==> config.mk <==
export PLATFORM = asap7
export DESIGN_NAME = dac_spi_receiver_flat
export DESIGN_NICKNAME = d
export VERILOG_FILES = /design/src/rtl/dac_spi_receiver_if.sv /design/src/rtl/dac_spi_receiver.sv /design/src/flat_wrapper.sv
export SDC_FILE = /design/constraint.sdc
export NUM_CORES = 1
export LEC_CHECK = 0
export ABC_CLOCK_PERIOD_IN_PS = 320
export BUFFER_PORTS_ARGS = -buffer_cell BUFx2_ASAP7_75t_R
export CORE_MARGIN = 1.2
export CORE_UTILIZATION = 25
export CORNER = TC
export DETAILED_ROUTE_END_ITERATION = 10
export PLACE_DENSITY = 0.39
export SETUP_SLACK_MARGIN = 20.0
export SLEW_MARGIN = 20
export SYNTH_ARGS = -nofsm -noshare
export SYNTH_HDL_FRONTEND = slang
export SYNTH_SLANG_ARGS = --single-unit
==> constraint.sdc <==
# times in ps, capacitances in fF
create_clock -name clk -period 320 [get_ports clk]
set_input_delay 64 -clock clk [delete_from_list [all_inputs] [get_ports clk]]
set_output_delay 64 -clock clk [all_outputs]
set_load 2 [all_outputs]
==> src/rtl/dac_spi_receiver_if.sv <==
// SPI pins and decoded-frame outputs shared between the DAC transmitter and the receiver model.
// The master side drives the SPI lines; the slave side drives the decoded results.
interface dac_spi_receiver_if #(
  parameter int DATA_BITS = 10,
  parameter int ERR_W     = 8
);
  logic                 dac_sck;
  logic                 dac_sdi;
  logic                 dac_cs;
  logic [DATA_BITS-1:0] sample_out;
  logic                 sample_valid;
  logic                 cfg_ab;
  logic                 cfg_buf;
  logic                 cfg_gain_n;
  logic                 active;
  logic                 frame_err;
  logic [ERR_W-1:0]     err_count;
  logic                 busy;

  modport master (
    output dac_sck, dac_sdi, dac_cs,
    input  sample_out, sample_valid, cfg_ab, cfg_buf, cfg_gain_n,
           active, frame_err, err_count, busy
  );

  modport slave (
    input  dac_sck, dac_sdi, dac_cs,
    output sample_out, sample_valid, cfg_ab, cfg_buf, cfg_gain_n,
           active, frame_err, err_count, busy
  );
endinterface

==> src/rtl/dac_spi_receiver.sv <==
// SPI responder model of a 10-bit MCP4911-style DAC: oversamples sck/sdi/cs, deserializes 16-bit frames.
// cs rise at pin to sample_valid/frame_err is SYNC_STAGES+2 clk; no backpressure, results are pulses.
module dac_spi_receiver #(
  parameter int FRAME_BITS  = 16,
  parameter int DATA_BITS   = 10,
  parameter int SYNC_STAGES = 2,
  parameter int ERR_W       = 8
) (
  input logic               clk,
  input logic               rst,
  dac_spi_receiver_if.slave bus
);

  localparam int CNT_W = $clog2(FRAME_BITS + 2);
  localparam int FL_W  = $clog2(SYNC_STAGES + 1);
  localparam logic [CNT_W-1:0] CNT_FULL = CNT_W'(FRAME_BITS);
  localparam logic [CNT_W-1:0] CNT_MAX  = CNT_W'(FRAME_BITS + 1);
  localparam logic [FL_W-1:0]  FL_DONE  = FL_W'(SYNC_STAGES);

  typedef enum logic [1:0] {
    WAIT_IDLE = 2'd0,
    IDLE      = 2'd1,
    SHIFT     = 2'd2
  } state_t;

  logic [SYNC_STAGES-1:0] sck_sync_q, sdi_sync_q, cs_sync_q;
  logic                   sck_prev_q, cs_prev_q;

  always_ff @(posedge clk) begin
    if (!rst) begin
      sck_sync_q <= '0;
      sdi_sync_q <= '0;
      cs_sync_q  <= '1;
      sck_prev_q <= 1'b0;
      cs_prev_q  <= 1'b1;
    end else begin
      sck_sync_q <= {sck_sync_q[SYNC_STAGES-2:0], bus.dac_sck};
      sdi_sync_q <= {sdi_sync_q[SYNC_STAGES-2:0], bus.dac_sdi};
      cs_sync_q  <= {cs_sync_q[SYNC_STAGES-2:0], bus.dac_cs};
      sck_prev_q <= sck_sync_q[SYNC_STAGES-1];
      cs_prev_q  <= cs_sync_q[SYNC_STAGES-1];
    end
  end

  logic sck_s, sdi_s, cs_s;
  logic sck_rise, cs_rise, cs_fall;

  assign sck_s    = sck_sync_q[SYNC_STAGES-1];
  assign sdi_s    = sdi_sync_q[SYNC_STAGES-1];
  assign cs_s     = cs_sync_q[SYNC_STAGES-1];
  assign sck_rise = sck_s & ~sck_prev_q;
  assign cs_rise  = cs_s & ~cs_prev_q;
  assign cs_fall  = ~cs_s & cs_prev_q;

  state_t                  state_q;
  logic [FRAME_BITS-1:0]   shift_q;
  logic [FRAME_BITS-1:2]   frame_q;
  logic [CNT_W-1:0]        bit_cnt_q, bit_cnt_d;
  logic [FL_W-1:0]         flush_q;
  logic                    accept_q, reject_q;
  logic [DATA_BITS-1:0]    sample_q;
  logic                    sample_valid_q;
  logic                    cfg_ab_q, cfg_buf_q, cfg_gain_n_q, active_q;
  logic                    frame_err_q;
  logic [ERR_W-1:0]        err_count_q, err_count_d;
  logic                    busy_q;

  always_comb begin
    bit_cnt_d   = (bit_cnt_q == CNT_MAX) ? bit_cnt_q : bit_cnt_q + 1'b1;
    err_count_d = (&err_count_q) ? err_count_q : err_count_q + 1'b1;
  end

  always_ff @(posedge clk) begin
    if (!rst) begin
      state_q        <= WAIT_IDLE;
      shift_q        <= '0;
      frame_q        <= '0;
      bit_cnt_q      <= '0;
      flush_q        <= '0;
      accept_q       <= 1'b0;
      reject_q       <= 1'b0;
      sample_q       <= '0;
      sample_valid_q <= 1'b0;
      cfg_ab_q       <= 1'b0;
      cfg_buf_q      <= 1'b0;
      cfg_gain_n_q   <= 1'b0;
      active_q       <= 1'b0;
      frame_err_q    <= 1'b0;
      err_count_q    <= '0;
      busy_q         <= 1'b0;
    end else begin
      accept_q       <= 1'b0;
      reject_q       <= 1'b0;
      sample_valid_q <= 1'b0;
      frame_err_q    <= 1'b0;

      // Results publish one cycle after the cs rise is seen, from the captured frame copy.
      if (accept_q) begin
        cfg_ab_q       <= frame_q[FRAME_BITS-1];
        cfg_buf_q      <= frame_q[FRAME_BITS-2];
        cfg_gain_n_q   <= frame_q[FRAME_BITS-3];
        active_q       <= frame_q[FRAME_BITS-4];
        sample_q       <= frame_q[FRAME_BITS-4] ? frame_q[DATA_BITS+1:2] : '0;
        sample_valid_q <= 1'b1;
      end
      if (reject_q) begin
        frame_err_q <= 1'b1;
        err_count_q <= err_count_d;
      end

      case (state_q)
        WAIT_IDLE: begin
          // The sync chain holds reset preload values until it has refilled from the pins.
          if (flush_q != FL_DONE) begin
            flush_q <= flush_q + 1'b1;
          end else if (cs_s) begin
            state_q <= IDLE;
          end
        end
        IDLE: begin
          if (cs_fall) begin
            shift_q   <= '0;
            bit_cnt_q <= '0;
            state_q   <= SHIFT;
            busy_q    <= 1'b1;
          end
        end
        SHIFT: begin
          if (cs_rise) begin
            state_q <= IDLE;
            busy_q  <= 1'b0;
            if (bit_cnt_q == CNT_FULL) begin
              accept_q <= 1'b1;
              frame_q  <= shift_q[FRAME_BITS-1:2];
            end else begin
              reject_q <= 1'b1;
            end
          end else if (sck_rise && !cs_s) begin
            shift_q   <= {shift_q[FRAME_BITS-2:0], sdi_s};
            bit_cnt_q <= bit_cnt_d;
          end
        end
        default: begin
          state_q <= WAIT_IDLE;
          busy_q  <= 1'b0;
          flush_q <= '0;
        end
      endcase
    end
  end

  assign bus.sample_out   = sample_q;
  assign bus.sample_valid = sample_valid_q;
  assign bus.cfg_ab       = cfg_ab_q;
  assign bus.cfg_buf      = cfg_buf_q;
  assign bus.cfg_gain_n   = cfg_gain_n_q;
  assign bus.active       = active_q;
  assign bus.frame_err    = frame_err_q;
  assign bus.err_count    = err_count_q;
  assign bus.busy         = busy_q;

endmodule

==> src/flat_wrapper.sv <==
// flat-port wrapper written by rule: the top's interface ports become plain ports
module dac_spi_receiver_flat 
#(
  parameter int FRAME_BITS  = 16,
  parameter int DATA_BITS   = 10,
  parameter int SYNC_STAGES = 2,
  parameter int ERR_W       = 8
)
  (clk, rst, bus_dac_sck, bus_dac_sdi, bus_dac_cs, bus_sample_out, bus_sample_valid, bus_cfg_ab, bus_cfg_buf, bus_cfg_gain_n, bus_active, bus_frame_err, bus_err_count, bus_busy);
  dac_spi_receiver_if #(.DATA_BITS(DATA_BITS), .ERR_W(ERR_W)) bus_i ();
  input logic clk;
  input logic rst;
  input wire logic [$bits(bus_i.dac_sck)-1:0] bus_dac_sck;
  input wire logic [$bits(bus_i.dac_sdi)-1:0] bus_dac_sdi;
  input wire logic [$bits(bus_i.dac_cs)-1:0] bus_dac_cs;
  output wire logic [$bits(bus_i.sample_out)-1:0] bus_sample_out;
  output wire logic [$bits(bus_i.sample_valid)-1:0] bus_sample_valid;
  output wire logic [$bits(bus_i.cfg_ab)-1:0] bus_cfg_ab;
  output wire logic [$bits(bus_i.cfg_buf)-1:0] bus_cfg_buf;
  output wire logic [$bits(bus_i.cfg_gain_n)-1:0] bus_cfg_gain_n;
  output wire logic [$bits(bus_i.active)-1:0] bus_active;
  output wire logic [$bits(bus_i.frame_err)-1:0] bus_frame_err;
  output wire logic [$bits(bus_i.err_count)-1:0] bus_err_count;
  output wire logic [$bits(bus_i.busy)-1:0] bus_busy;
  assign bus_i.dac_sck = bus_dac_sck;
  assign bus_i.dac_sdi = bus_dac_sdi;
  assign bus_i.dac_cs = bus_dac_cs;
  assign bus_sample_out = bus_i.sample_out;
  assign bus_sample_valid = bus_i.sample_valid;
  assign bus_cfg_ab = bus_i.cfg_ab;
  assign bus_cfg_buf = bus_i.cfg_buf;
  assign bus_cfg_gain_n = bus_i.cfg_gain_n;
  assign bus_active = bus_i.active;
  assign bus_frame_err = bus_i.frame_err;
  assign bus_err_count = bus_i.err_count;
  assign bus_busy = bus_i.busy;
  dac_spi_receiver #(.FRAME_BITS(FRAME_BITS), .DATA_BITS(DATA_BITS), .SYNC_STAGES(SYNC_STAGES), .ERR_W(ERR_W)) u_core (.clk(clk), .rst(rst), .bus(bus_i));
endmodule
== Word-level counts from Yosys, hierarchy flattened ==
Cells that the tools add are included.
Word-level totals
  bits in registers: 74
  bits of input ports: 5
  output and inout bits: 25
Operators by class
  add/subtract/negate cells: 3
  eq/ne operators: 13
  multiplexer cells: 24
  bitwise operators: 9
  reductions and logical operators: 14
Operators with widths (number)
  $mux W16: 3
  $pmux W16 S2: 1
  $mux W5: 4
  $eq A5 B5 Y1 const B: 2
  $mux W10: 1
  $mux W2: 5
  $ne A2 B1 Y1 const B: 5
  $pmux W5 S2: 1
  $reduce_and A3 Y1: 3
  $add A8 B1 Y8 const B: 1
  $ne A2 B2 Y1 const B: 4
  $reduce_and A4 Y1: 2
  $reduce_and A8 Y1: 1
  $mux W1: 6
  $not A1 Y1: 6
  $pmux W2 S3: 1
  $add A5 B1 Y5 const B: 1
  $reduce_and A5 Y1: 1
  $pmux W2 S2: 1
  $reduce_and A2 Y1: 2
  $and A1 B1 Y1: 3
  $pmux W1 S3: 1
  $add A2 B1 Y2 const B: 1
  $eq A2 B1 Y1 const B: 1
  other kinds (6): 6

== Longest topological paths before layout ==
Gate-level depths: netlist of run 1.
  word-level depth: 6
  mapped depth: 7
  gate-level depth less buffers: 5

== Worst setup path after synthesis of run 1 ==
No wires, ideal clock.
  kind: flip-flop to flip-flop
  from: register u_core.state_q[1]
  to: register u_core.shift_q[10]
  library setup time: 18.1 ps
  arrival: 225.6 ps
  data required time: 301.9 ps
  slack: 76.3 ps
  stages on the path, launching flop included: 7
  path through: DFFHQNx1 > INVx2 > AND4x1 > OA21x2 > BUFx6f > AND3x1 > OA21x2
Between the ends
  longest elaborated chain between the ends: 3
RTL lines
  start: declaration: RTL line dac_spi_receiver.sv:55  | state_t state_q;
  start signal: assignment: RTL line dac_spi_receiver.sv:75  | state_q <= WAIT_IDLE;
  start signal: assignment: RTL line dac_spi_receiver.sv:117  | state_q <= IDLE;
  start signal: assignment: RTL line dac_spi_receiver.sv:124  | state_q <= SHIFT;
  $eq A2 B2 Y1 / $eq A2 B1 Y1 (equally long branches): RTL line dac_spi_receiver.sv:111  | case (state_q)
  $ne A2 B2 Y1 (no line), or another cell as far along
  $reduce_and A4 Y1 (no line)
  end signal: assignment: RTL line dac_spi_receiver.sv:139  | shift_q <= {shift_q[FRAME_BITS-2:0], sdi_s};
  end: declaration: RTL line dac_spi_receiver.sv:56  | logic [FRAME_BITS-1:0] shift_q;
Parallel ways exist; a longest one is shown, timed or not.
A chain may end at the register's enable or synchronous reset.

== Worst setup path after layout of run 1 ==
  from: register u_core.state_q[0]
  to: register u_core.frame_q[7] (netlist name)
Between the ends
  longest elaborated chain between the ends: 2
RTL lines
  $eq A2 B2 Y1: RTL line dac_spi_receiver.sv:111
  $reduce_and A3 Y1 (no line)
  end signal: assignment: RTL line dac_spi_receiver.sv:134  | frame_q <= shift_q[FRAME_BITS-1:2];
  end: declaration: RTL line dac_spi_receiver.sv:57  | logic [FRAME_BITS-1:2] frame_q;
No other way between the ends.

==> key figures, run 1 <==
Critical path
  – Crit start category: flip-flop
  – Worst reg-to-reg path cell count: 4
  – Arrival time worst endpoint: 327 ps
  – Critical-path cell with the highest stage delay: DFFHQNx1
  – CP max FO: 28
  – Data required time of the critical path: 378 ps
  – Type of the worst setup path: reg -> reg
  – Endpoint kind of the worst setup timing path: flip-flop
  – Critical-path cell list: AND3x2 > NAND3x2 > NAND2x1 > OA211x2
  – Maximum single-stage delay on the critical path: 90 ps

Synthesis
  – Mapped Avg Cell Area: 0.130 µm²
  – Mapped Area: 45.8 µm²
  – Post-synthesis instance total: 352
  – Net Count, Synth: 357
  – Number of distinct library cells after synthesis: 26
  – Part of the Yosys area used for sequential elements: 0.471
  – Synthesis warning total: 1
  – Number of flip-flops and latches in the synthesized netlist: 74
  – Fraction of the mapped netlist area in adder cells: 0
  – Fraction of the mapped netlist area in compound gates: 0.175
  – XOR/XNOR share of the synthesized area: 0
  – Area share of and/or/nand/nor cells after synthesis: 0.259
  – Dominant combinational cell family by area after synthesis: simple AND/OR/NAND/NOR gates

Pwr
  – Maximum vdd drop: 0.00218 V
  – Pwr Density: 10600 nW/µm²
  – Leakage: 0.0509 µW
  – Final total power: 547 µW

Floorplan
  – Placeable Area: 178 µm²
  – Initial Utilization: 0.257
  – Total die area: 254 µm²
  – Number of cell rows: 49
  – Die Width: 15.9 µm
  – Count of pins on the block boundary: 30
  – Vertical extent of the die: 15.9 µm

Layout
  – Antenna Cells: 0
  – Top library cells by usage in the layout, fill and taps aside: DFFHQNx1, INVx1, OA21x2
  – Leading cell type in the layout, fill and taps excluded: DFFHQNx1
  – Sequential cell area in the final layout: 21.6 µm²
  – Fraction of final layout cells sized beyond drive strength 1: 0.388
  – Final instance area: 51.8 µm²
  – Area added between synthesis and finish: 13.3%
  – Area of the multi-input gates: 19.9 µm²
  – Final core utilization: 0.291
  – Count of fill cells added during filler insertion: 815
  – Final-stage net count: 384

Place
  – Count of input and output buffers: 29
  – Final weighted congestion in routability-driven placement: 0.494
  – Total half-perimeter wirelength after legalization and detailed placement: 510 µm
  – Placed inst area: 49.6 µm²

Timing
  – Worst Skew: 5.07 ps
  – Top achievable clock speed: 3.72 GHz
  – RSZ-0062 raised after global routing: no
  – Final number of setup-violating endpoints: 0
  – Final period demand of the worst path: 269 ps
  – Minimum hold slack: 14.6 ps
  – Transition time at the pin with the least slew margin: 135 ps
  – Number of slew-limit violations in the final report: 0
  – Setup_tns: 0 ps
  – Share of the clock period used by the worst path after layout: 0.841
  – Max-slew headroom at the worst pin: 0.580
  – Total count of hold-check failures in the final report: 0

Clock network
  – Number of buffers added by the clock tree synthesis step: 9
  – Clock sink count: 74
  – Hold buffer count at CTS: 0
  – Insertion delay of the later-clocked pin in the worst-skew pair: 64 ps
  – Clk buf depth: 2
  – Cell chosen for the clock root: BUFx4
  – Total setup buffers inserted after CTS: 0
  – Clock tree from TritonCTS: done
  – Number of cells upsized or downsized after cts: 0
  – Clock transition at the registers of the reported paths: 26 ps
  – Deepest level of the CTS H-tree: 3

GRT
  – Largest net degree at the start of global routing: 48
  – Via count of the first global-routing pass: 2690
  – First-pass GRT wire length: 1280 µm
  – Overall overflow remaining after global route: 0
  – Overall fraction of global-route tracks in use: 0.0407

Drt
  – Routed wirelength normalized by instance count: 1.63 µm
  – Final ANT Viol Nets: 0
  – Final WL: 785 µm
  – Drt initial violations: 70
  – Number of detailed-routing iterations run before antenna repair: 2
  – Via/cell ratio: 5.78
  – Vias: 2788
  – DRC Markers: 0

Worst hold path
  – Min-Delay Path Depth: 2
  – Path type of the worst min-delay path: in -> reg

Run status
  – Outcome: finished, final reports clean

Flow run
  – Number of max-capacitance violations reported: 0
cell usage after synthesis (all sizes together):
| library cell | n | share of area |
|---|---|---|
| DFFHQN | 74 | 0.47 |
| INV | 57 | 0.057 |
| OA21 | 33 | 0.074 |
| AND2 | 27 | 0.052 |
| NAND2 | 26 | 0.050 |
| OA211 | 26 | 0.066 |
| AND3 | 24 | 0.049 |
| BUF | 19 | 0.038 |
| OR3 | 17 | 0.032 |
| NOR2 | 15 | 0.029 |
| AO21 | 9 | 0.017 |
| AND4 | 7 | 0.016 |
| OAI21 | 4 | 0.010 |
| OR2 | 4 | 0.0076 |
| OR4 | 4 | 0.0089 |
| AOI21 | 2 | 0.0051 |
| AND5 | 1 | 0.0064 |
| AO22 | 1 | 0.0029 |
| NAND3 | 1 | 0.0064 |
| OR5 | 1 | 0.0025 |
cell type report:
| class | instances | area share |
|---|---|---|
| repair buffers | 35 | 0.0531 |
| clock buffers | 14 | 0.0397 |
| well taps | 98 | 0.0551 |
| multi-input cells | 202 | 0.383 |
| flip-flops and latches | 74 | 0.416 |
| clock inverters | 2 | 0.00281 |
| inverters | 57 | 0.0501 |
per-layer routing:
| metal | vias to the layer above | GRT usage | routed length (µm) |
|---|---|---|---|
| M1 | 1208 | - | - |
| M2 | 1478 | 0.0964 | 380 |
| M4 | 27 | 0.0148 | 43 |
| M6 | 0 | 0 | 0 |
| M3 | 75 | 0.0713 | 334 |
| M7 | - | 0 | 0 |
| M5 | 0 | 0.0177 | 26 |
registers in the layout (all words and copies together), names as in the netlist, 2 cells and up:
signal                 flops
u_core.state_q             2
u_core.sdi_sync_q          2
u_core.sck_sync_q          2
u_core.bus.err_count       8
u_core.bit_cnt_q           5
u_core.cs_sync_q           2
u_core.frame_q            14
u_core.bus.sample_out     10
u_core.shift_q            16
u_core.flush_q             2
stage by stage:
stage	std cells	setup WS, ps
floorplan	352	76.3
global placement	466	56.9
detailed placement	466	53.6
CTS	482	50.4
global route	482	39.0
finish	482	51.0
report_power, final:
| group | internal [µW] | switching [µW] | leakage [µW] |
|---|---|---|---|
| combinational | 18.4 | 16.7 | 0.0318 |
| clock | 127 | 99.0 | 0.00293 |
| sequential | 280 | 6.95 | 0.0162 |
final timing paths:
path                  startpoint                    to  slack [ps]
max            u_core.state_q[0]     u_core.frame_q[7]          51
min                  bus_dac_sck  u_core.sck_sync_q[0]          15
max reg2reg    u_core.state_q[0]     u_core.frame_q[7]          51
min reg2reg  u_core.cs_sync_q[0]   u_core.cs_sync_q[1]          46
cells by family (layout without fill, tap and decap cells):
family / after synthesis / in the layout
AOI/OAI and AO/OA: 75 / 75
and+or+nand+nor: 127 / 127
DFF: 74 / 74
buffers and inverters: 76 / 108
critical path, delay by kind of cell, from the launching register on:
kind             cells  cell delay (ps)
flip-flops           1               90
AND/OR/NAND/NOR      3              124
AO/OA/AOI/OAI        1               40
Power figures use the tool's default switching activity.
==> inputs of run 2 (changes only) <==
Settings changed: ABC_CLOCK_PERIOD_IN_PS 320 to 260.
Clock period 320 ps to 260 ps, I/O delays scaled along.
==> run 2 against run 1 <==
Sequential cell count is the same. Clock power rose by 16%. Non-clock buffer count increased by 20. Clock-buffer cell count decreased by 1. Critical endpoint is now u_core.shift_q[1]. Largest power group unchanged.
==> key figures, run 2 (same netlist as run 1, synthesis figures left out) <==
GRT
  – Global routing's busiest layer: M2 (unchanged)
  – First-pass GRT wire length: 1290 µm (was 1280 µm)
  – Overall overflow remaining after global route: 0 (unchanged)
  – M2 track demand over resource: 0.0943 (was 0.0964)
  – Overall fraction of global-route tracks in use: 0.0413 (was 0.0407)
  – Global routing usage on M4: 0.0173 (was 0.0148)
  – Largest net degree at the start of global routing: 59 (was 48)
  – GR Layer Usage M3: 0.0739 (was 0.0713)
  – Via count of the first global-routing pass: 2639 (was 2690)

Run status
  – Outcome: finished, final reports clean (unchanged)

Critical path
  – Critical-path cell with the highest stage delay: DFFHQNx1 (unchanged)
  – Endpoint kind of the worst setup timing path: flip-flop (unchanged)
  – Maximum single-stage delay on the critical path: 59 ps (was 90 ps)
  – Critical-path cell list: BUFx3 > AND3x4 > OAI21x1 > BUFx2 > AND2x2 > OA21x2 (was AND3x2 > NAND3x2 > NAND2x1 > OA211x2)
  – Data required time of the critical path: 311 ps (was 378 ps)
  – Kind of cell adding the most delay to the critical path: buffers and inverters (was simple AND/OR/NAND/NOR gates)
  – Type of the worst setup path: reg -> reg (unchanged)
  – Arrival time worst endpoint: 284 ps (was 327 ps)
  – Crit start category: flip-flop (unchanged)
  – CP max FO: 7 (was 28)
  – CP Buf/Inv Count: 2 (was 0)

Drt
  – Number of detailed-routing iterations run before antenna repair: 3 (was 2)
  – DRC Markers: 0 (unchanged)
  – Vias: 2898 (was 2788)
  – Final WL: 811 µm (was 785 µm)
  – Final ANT Viol Nets: 0 (unchanged)
  – Drt initial violations: 40 (was 70)
  – Via/cell ratio: 5.77 (was 5.78)
  – Routed wirelength normalized by instance count: 1.62 µm (was 1.63 µm)

Layout
  – Final-stage net count: 405 (was 384)
  – Fraction of final layout cells sized beyond drive strength 1: 0.428 (was 0.388)
  – Register with the highest flop count: u_core.shift_q (unchanged)
  – Top library cells by usage in the layout, fill and taps aside: DFFHQNx1, INVx1, OA21x2 (unchanged)
  – Area added between synthesis and finish: 17.4% (was 13.3%)
  – Number of flip-flops in the largest register: 16 (unchanged)
  – Antenna Cells: 0 (unchanged)
  – Count of fill cells added during filler insertion: 825 (was 815)
  – Leading cell type in the layout, fill and taps excluded: DFFHQNx1 (unchanged)
  – Final instance area: 53.7 µm² (was 51.8 µm²)
  – Final core utilization: 0.302 (was 0.291)
  – Cell Count, Final, Fillers Out: 502 (was 482)

Timing
  – Total count of hold-check failures in the final report: 0 (unchanged)
  – Number of slew-limit violations in the final report: 0 (unchanged)
  – Top achievable clock speed: 4.30 GHz (was 3.72 GHz)
  – Share of the clock period used by the worst path after layout: 0.894 (was 0.841)
  – Final period demand of the worst path: 232 ps (was 269 ps)
  – Transition time at the pin with the least slew margin: 139 ps (was 135 ps)
  – Worst Skew: 3.51 ps (was 5.07 ps)
  – Setup_tns: 0 ps (unchanged)
  – RSZ-0062 raised after global routing: no (unchanged)
  – Final number of setup-violating endpoints: 0 (unchanged)
  – Max-slew headroom at the worst pin: 0.565 (was 0.580)

Clock network
  – Number of buffers added by the clock tree synthesis step: 9 (unchanged)
  – Cell chosen for the clock root: BUFx4 (unchanged)
  – Clk buf depth: 2 (unchanged)
  – Deepest level of the CTS H-tree: 3 (unchanged)
  – Clock sink count: 74 (unchanged)
  – Clock transition at the registers of the reported paths: 23 ps (was 26 ps)
  – Insertion delay of the later-clocked pin in the worst-skew pair: 63 ps (was 64 ps)
  – Clock tree from TritonCTS: done (unchanged)

Floorplan
  – Count of pins on the block boundary: 30 (unchanged)
  – Number of cell rows: 49 (unchanged)
  – Vertical extent of the die: 15.9 µm (unchanged)
  – Total die area: 254 µm² (unchanged)
  – Initial Utilization: 0.257 (unchanged)
  – Die Width: 15.9 µm (unchanged)
  – Placeable Area: 178 µm² (unchanged)

Pwr
  – Logic pwr share: 0.075 (was 0.064)
  – Internal power: 511 µW (was 425 µW)
  – Power spent charging and discharging nets: 153 µW (was 123 µW)
  – Clock power frac: 0.395 (was 0.412)
  – Pwr Density: 12300 nW/µm² (was 10600 nW/µm²)
  – Maximum vdd drop: 0.00320 V (was 0.00218 V)
  – Sequential Power Share: 0.529 (was 0.523)
  – Net Sw Frac: 0.230 (was 0.224)
  – Leakage: 0.0555 µW (was 0.0509 µW)

Place
  – Placed cells: 480 (was 466)
  – Total half-perimeter wirelength after legalization and detailed placement: 537 µm (was 510 µm)
  – Final weighted congestion in routability-driven placement: 0.508 (was 0.494)
  – Placed inst area: 51.0 µm² (was 49.6 µm²)
  – Count of input and output buffers: 29 (unchanged)

Flow run
  – Number of max-capacitance violations reported: 0 (unchanged)

Worst hold path
  – Path type of the worst min-delay path: in -> reg (unchanged)
## run 2: cell count changes in the layout (fill, tap and decap cells not counted), moves of 2 or more
cell,previous run,this run
BUFx3,4,20
INVx1,53,51
BUFx6f,2,5
INVx2,3,5
BUFx10,0,2
## run 2: layout make-up
type	instances	area, µm²	area share
Tap cell	98	2.86	0.0532
Sequential cell	74	21.6	0.402
Multi-Input combinational cell	203	20.0	0.372
Inverter	57	2.62	0.0488
Timing Repair Buffer	55	4.67	0.0868
Clock inverter	2	0.175	0.00326
Clock buffer	13	1.84	0.0342
## run 2: power groups by stage
stage | Combinational (µW) | Sequential [µW] | Clock [µW]
6_report | 50.1 | 351 | 262
5_1_grt | 53.1 | 351 | 280
4_1_cts | 48.9 | 351 | 270
3_5_place_dp | 47.7 | 366 | 0
3_3_place_gp | 48.2 | 365 | 0
2_1_floorplan | 44.5 | 363 | 0
## run 2: worst reg2reg max path, stage by stage (launching register included)
cell and delay (ps):
DFFHQNx1 59, BUFx3 27, AND3x4 32, OAI21x1 23
BUFx2 35, AND2x2 25, OA21x2 20
## run 2: repair_timing
action,in CTS,in global routing
hold buffers,0,2
hold endpoints to repair,0,2
cloned,1,1
setup endpoints to repair,18,4
resized for setup,2,4
pin swaps,1,4
setup buffers,1,2
## run 2: final timing paths
path	slack, ps	depth (start not counted)	from	to
worst max-delay path	28	6	u_core.state_q[1]	u_core.shift_q[1]
worst min-delay path	9	2	bus_dac_cs	u_core.cs_sync_q[0]
worst max register to register	28	6	u_core.state_q[1]	u_core.shift_q[1]
worst min register to register	47	1	u_core.cs_sync_q[0]	u_core.cs_sync_q[1]
## run 2: per-layer routing
| metal | wire (µm) | part of all wire | up-vias |
|---|---|---|---|
| M4 | 47 | 0.058 | 28 |
| M1 | - | - | 1251 |
| M7 | 0 | 0 | - |
| M5 | 29 | 0.036 | 0 |
| M2 | 371 | 0.46 | 1536 |
| M3 | 363 | 0.45 | 83 |
| M6 | 0 | 0 | 0 |
## run 2: stage by stage
| stage | setup slack, ps | hold WS (ps) | power (µW) |
|---|---|---|---|
| 2_1_floorplan | 17.4 | 45.7 | 408 |
| 3_3_place_gp | 12.7 | 46.5 | 414 |
| 3_5_place_dp | 9.93 | 46.4 | 413 |
| 4_1_cts | 21.6 | 1.21 | 670 |
| 5_1_grt | 20.0 | 1.69 | 684 |
| 6_report | 27.5 | 8.54 | 663 |
==> inputs of run 3 (changes only) <==
Settings changed: ABC_AREA set to 1.
==> run 3 against run 2 <==
Utilization grew 0.21 points. Via count increased by 4.2%. Setup slack got worse by 2.2 ps. Synthesized cell count increased by 8.0%. Clock skew up 0.60 ps. Fmax fell by 0.92%. Critical endpoint is now u_core.shift_q[5]. Highest routed layer unchanged.
==> key figures, run 3 <==
Critical path
  – Type of the worst setup path: reg -> reg (unchanged)
  – Endpoint kind of the worst setup timing path: flip-flop (unchanged)
  – Crit start category: flip-flop (unchanged)
  – Arrival time worst endpoint: 286 ps (was 284 ps)
  – CP max FO: 16 (was 7)
  – Data required time of the critical path: 311 ps (about the same)

Timing
  – Final number of setup-violating endpoints: 0 (unchanged)
  – Top achievable clock speed: 4.26 GHz (was 4.30 GHz)
  – Share of the clock period used by the worst path after layout: 0.902 (was 0.894)
  – Total count of hold-check failures in the final report: 0 (unchanged)
  – Transition time at the pin with the least slew margin: 71.5 ps (was 139 ps)
  – Setup_tns: 0 ps (unchanged)
  – RSZ-0062 raised after global routing: yes (was no)
  – Final period demand of the worst path: 235 ps (was 232 ps)
  – Max-slew headroom at the worst pin: 0.776 (was 0.565)
  – Number of slew-limit violations in the final report: 0 (unchanged)
  – Worst Skew: 4.11 ps (was 3.51 ps)

Pwr
  – Maximum vdd drop: 0.00275 V (was 0.00320 V)
  – Leakage: 0.0574 µW (was 0.0555 µW)
  – Pwr Density: 12600 nW/µm² (was 12300 nW/µm²)

Flow run
  – Number of max-capacitance violations reported: 0 (unchanged)

Layout
  – Cell Count, Final, Fillers Out: 538 (was 502)
  – Final instance area: 58.1 µm² (was 53.7 µm²)
  – Final-stage net count: 436 (was 405)
  – Area added between synthesis and finish: 19.1% (was 17.4%)
  – Leading cell type in the layout, fill and taps excluded: DFFHQNx1 (unchanged)
  – Top library cells by usage in the layout, fill and taps aside: DFFHQNx1, NOR2x1, INVx1 (was DFFHQNx1, INVx1, OA21x2)
  – Antenna Cells: 0 (unchanged)
  – Area of the multi-input gates: 23.1 µm² (was 20.0 µm²)
  – Fraction of final layout cells sized beyond drive strength 1: 0.321 (was 0.428)
  – Number of flip-flops in the largest register: 16 (unchanged)
  – Count of fill cells added during filler insertion: 915 (was 825)
  – Sequential cell area in the final layout: 21.6 µm² (about the same)
  – Register with the highest flop count: u_core.shift_q (unchanged)

Synthesis
  – Post-synthesis instance total: 380 (was 352)
  – Fraction of synthesis flops using an asynchronous set or reset pin: 0 (unchanged)
  – Main area contributors after synthesis: DFFHQNx1, NOR2x1, AO21x1 (was DFFHQNx1, OA21x2, OA211x2)
  – Most numerous cell in the Yosys netlist: DFFHQNx1 (unchanged)
  – Biggest area consumer among synthesized cells: DFFHQNx1 (unchanged)
  – Dominant synthesized flop cell: DFFHQNx1 (unchanged)
  – Mapped Avg Cell Area: 0.128 µm² (was 0.130 µm²)
  – Synthesis warning total: 1 (unchanged)
  – Fraction of synthesized cell area taken by the top area cell type: 0.442 (was 0.471)
  – Number of flip-flops and latches in the synthesized netlist: 74 (unchanged)
  – Mapped Area: 48.8 µm² (was 45.8 µm²)
  – Post-synth top cells: DFFHQNx1, NOR2x1, INVx1 (was DFFHQNx1, INVx1, OA21x2)
  – Number of distinct library cells after synthesis: 27 (was 26)
  – Part of the Yosys area used for sequential elements: 0.442 (was 0.471)
  – Net Count, Synth: 385 (was 357)

GRT
  – Via count of the first global-routing pass: 2939 (was 2639)
  – Largest net degree at the start of global routing: 26 (was 59)
  – Overall overflow remaining after global route: 0 (unchanged)
  – Overall fraction of global-route tracks in use: 0.0419 (was 0.0413)
  – First-pass GRT wire length: 1420 µm (was 1290 µm)

Clock network
  – Insertion delay of the later-clocked pin in the worst-skew pair: 64 ps (was 63 ps)
  – Deepest level of the CTS H-tree: 3 (unchanged)
  – Clock sink count: 74 (unchanged)
  – Clk buf depth: 2 (unchanged)
  – Number of buffers added by the clock tree synthesis step: 9 (unchanged)
  – Clock tree from TritonCTS: done (unchanged)
  – Clock transition at the registers of the reported paths: 25 ps (was 23 ps)
  – Cell chosen for the clock root: BUFx4 (unchanged)

Place
  – Placed inst area: 54.0 µm² (was 51.0 µm²)
  – Final weighted congestion in routability-driven placement: 0.509 (was 0.508)
  – Count of input and output buffers: 29 (unchanged)
  – Placed cells: 507 (was 480)
  – Total half-perimeter wirelength after legalization and detailed placement: 589 µm (was 537 µm)

Drt
  – Final ANT Viol Nets: 0 (unchanged)
  – Number of detailed-routing iterations run before antenna repair: 3 (unchanged)
  – Via/cell ratio: 5.61 (was 5.77)
  – M3 wirelength from detailed routing: 381 µm (was 363 µm)
  – Vias: 3020 (was 2898)
  – Routed wirelength normalized by instance count: 1.59 µm (was 1.62 µm)
  – DRC Markers: 0 (unchanged)
  – Routed length on M2: 408 µm (was 371 µm)
  – Total length of routed M4 wires: 38 µm (was 47 µm)
  – Final WL: 855 µm (was 811 µm)
  – Drt initial violations: 56 (was 40)

Floorplan
  – Total die area: 268 µm² (was 254 µm²)
  – Placeable Area: 191 µm² (was 178 µm²)
  – Vertical extent of the die: 16.4 µm (was 15.9 µm)
  – Number of cell rows: 51 (was 49)
  – Initial Utilization: 0.255 (was 0.257)
  – Die Width: 16.4 µm (was 15.9 µm)
  – Count of pins on the block boundary: 30 (unchanged)

Run status
  – Outcome: finished, final reports clean (unchanged)

Worst hold path
  – Path type of the worst min-delay path: in -> reg (unchanged)
run 3: changes by cell type in the layout (fill, tap and decap cells not counted), sizes merged, moves of 7 or more:
cell   change
OA21      -13
OR3       -17
AO21      +27
OA211     -22
AND2      -10
AOI21     +18
AO22       +9
AND4       -7
NOR2      +40
run 3: kinds of logic after synthesis:
logic type             Yosys count  synth area share
buffers and inverters           76            0.0876
flip-flops                      74             0.442
AO/OA/AOI/OAI                  103             0.224
XOR/XNOR                         3           0.00986
AND/OR/NAND/NOR                124             0.236
run 3: what timing repair did:
action	4_1_cts	5_1_grt
endpoints found under the setup margin	32	28
resized for setup	2	2
setup buffers	6	7
hold buffers	0	2
hold endpoints to repair	0	2
pin swaps	0	2
run 3: final cells by class:
cell class | instances | area share
multi-input combinational | 230 | 0.397
sequential | 74 | 0.371
timing repair buffer | 60 | 0.0881
tap | 102 | 0.0512
inverter | 56 | 0.0457
clock buffer | 14 | 0.0439
clock inverter | 2 | 0.00301
run 3: path summary, 6_finish.rpt:
path	startpoint	end	slack (ps)	cells after the start
setup / recovery	u_core.state_q[1]	u_core.shift_q[5]	25	7
setup reg to reg	u_core.state_q[1]	u_core.shift_q[5]	25	7
hold / removal	bus_dac_cs	u_core.cs_sync_q[0]	9	2
hold reg to reg	u_core.cs_sync_q[0]	u_core.cs_sync_q[1]	47	1
run 3: report_power, final:
part           switching, µW  leakage, µW  internal (µW)  total (µW)
clock                    130      0.00387            203         333
sequential              6.93       0.0162            346         353
combinational           27.2       0.0373           20.6        47.8
run 3: critical path: stages (launching register included):
cell and delay, ps:
DFFHQNx1 72, INVx2 20, NOR2x1 15, AND2x2 24
AOI21x1 25, INVx3 27, OA21x2 27, NOR2x1 9
run 3: per-layer routing:
layer | global-route usage | part of all wire | vias up
M1 | - | - | 1315
M2 | 0.0988 | 0.48 | 1609
M3 | 0.0754 | 0.45 | 68
M4 | 0.0143 | 0.044 | 28
M5 | 0.0174 | 0.033 | 0
M6 | 0 | 0 | 0
M7 | 0 | 0 | -
run 3: metrics by stage:
step,util,power (µW),setup WS (ps),hold WS (ps)
3_3_place_gp,0.283,414,12.3,48.2
6_report,0.304,734,25.4,8.99
2_1_floorplan,-,406,20.7,45.7
4_1_cts,0.300,742,22.5,0.623
5_1_grt,0.304,759,14.9,2.89
3_5_place_dp,0.283,414,12.6,47.5
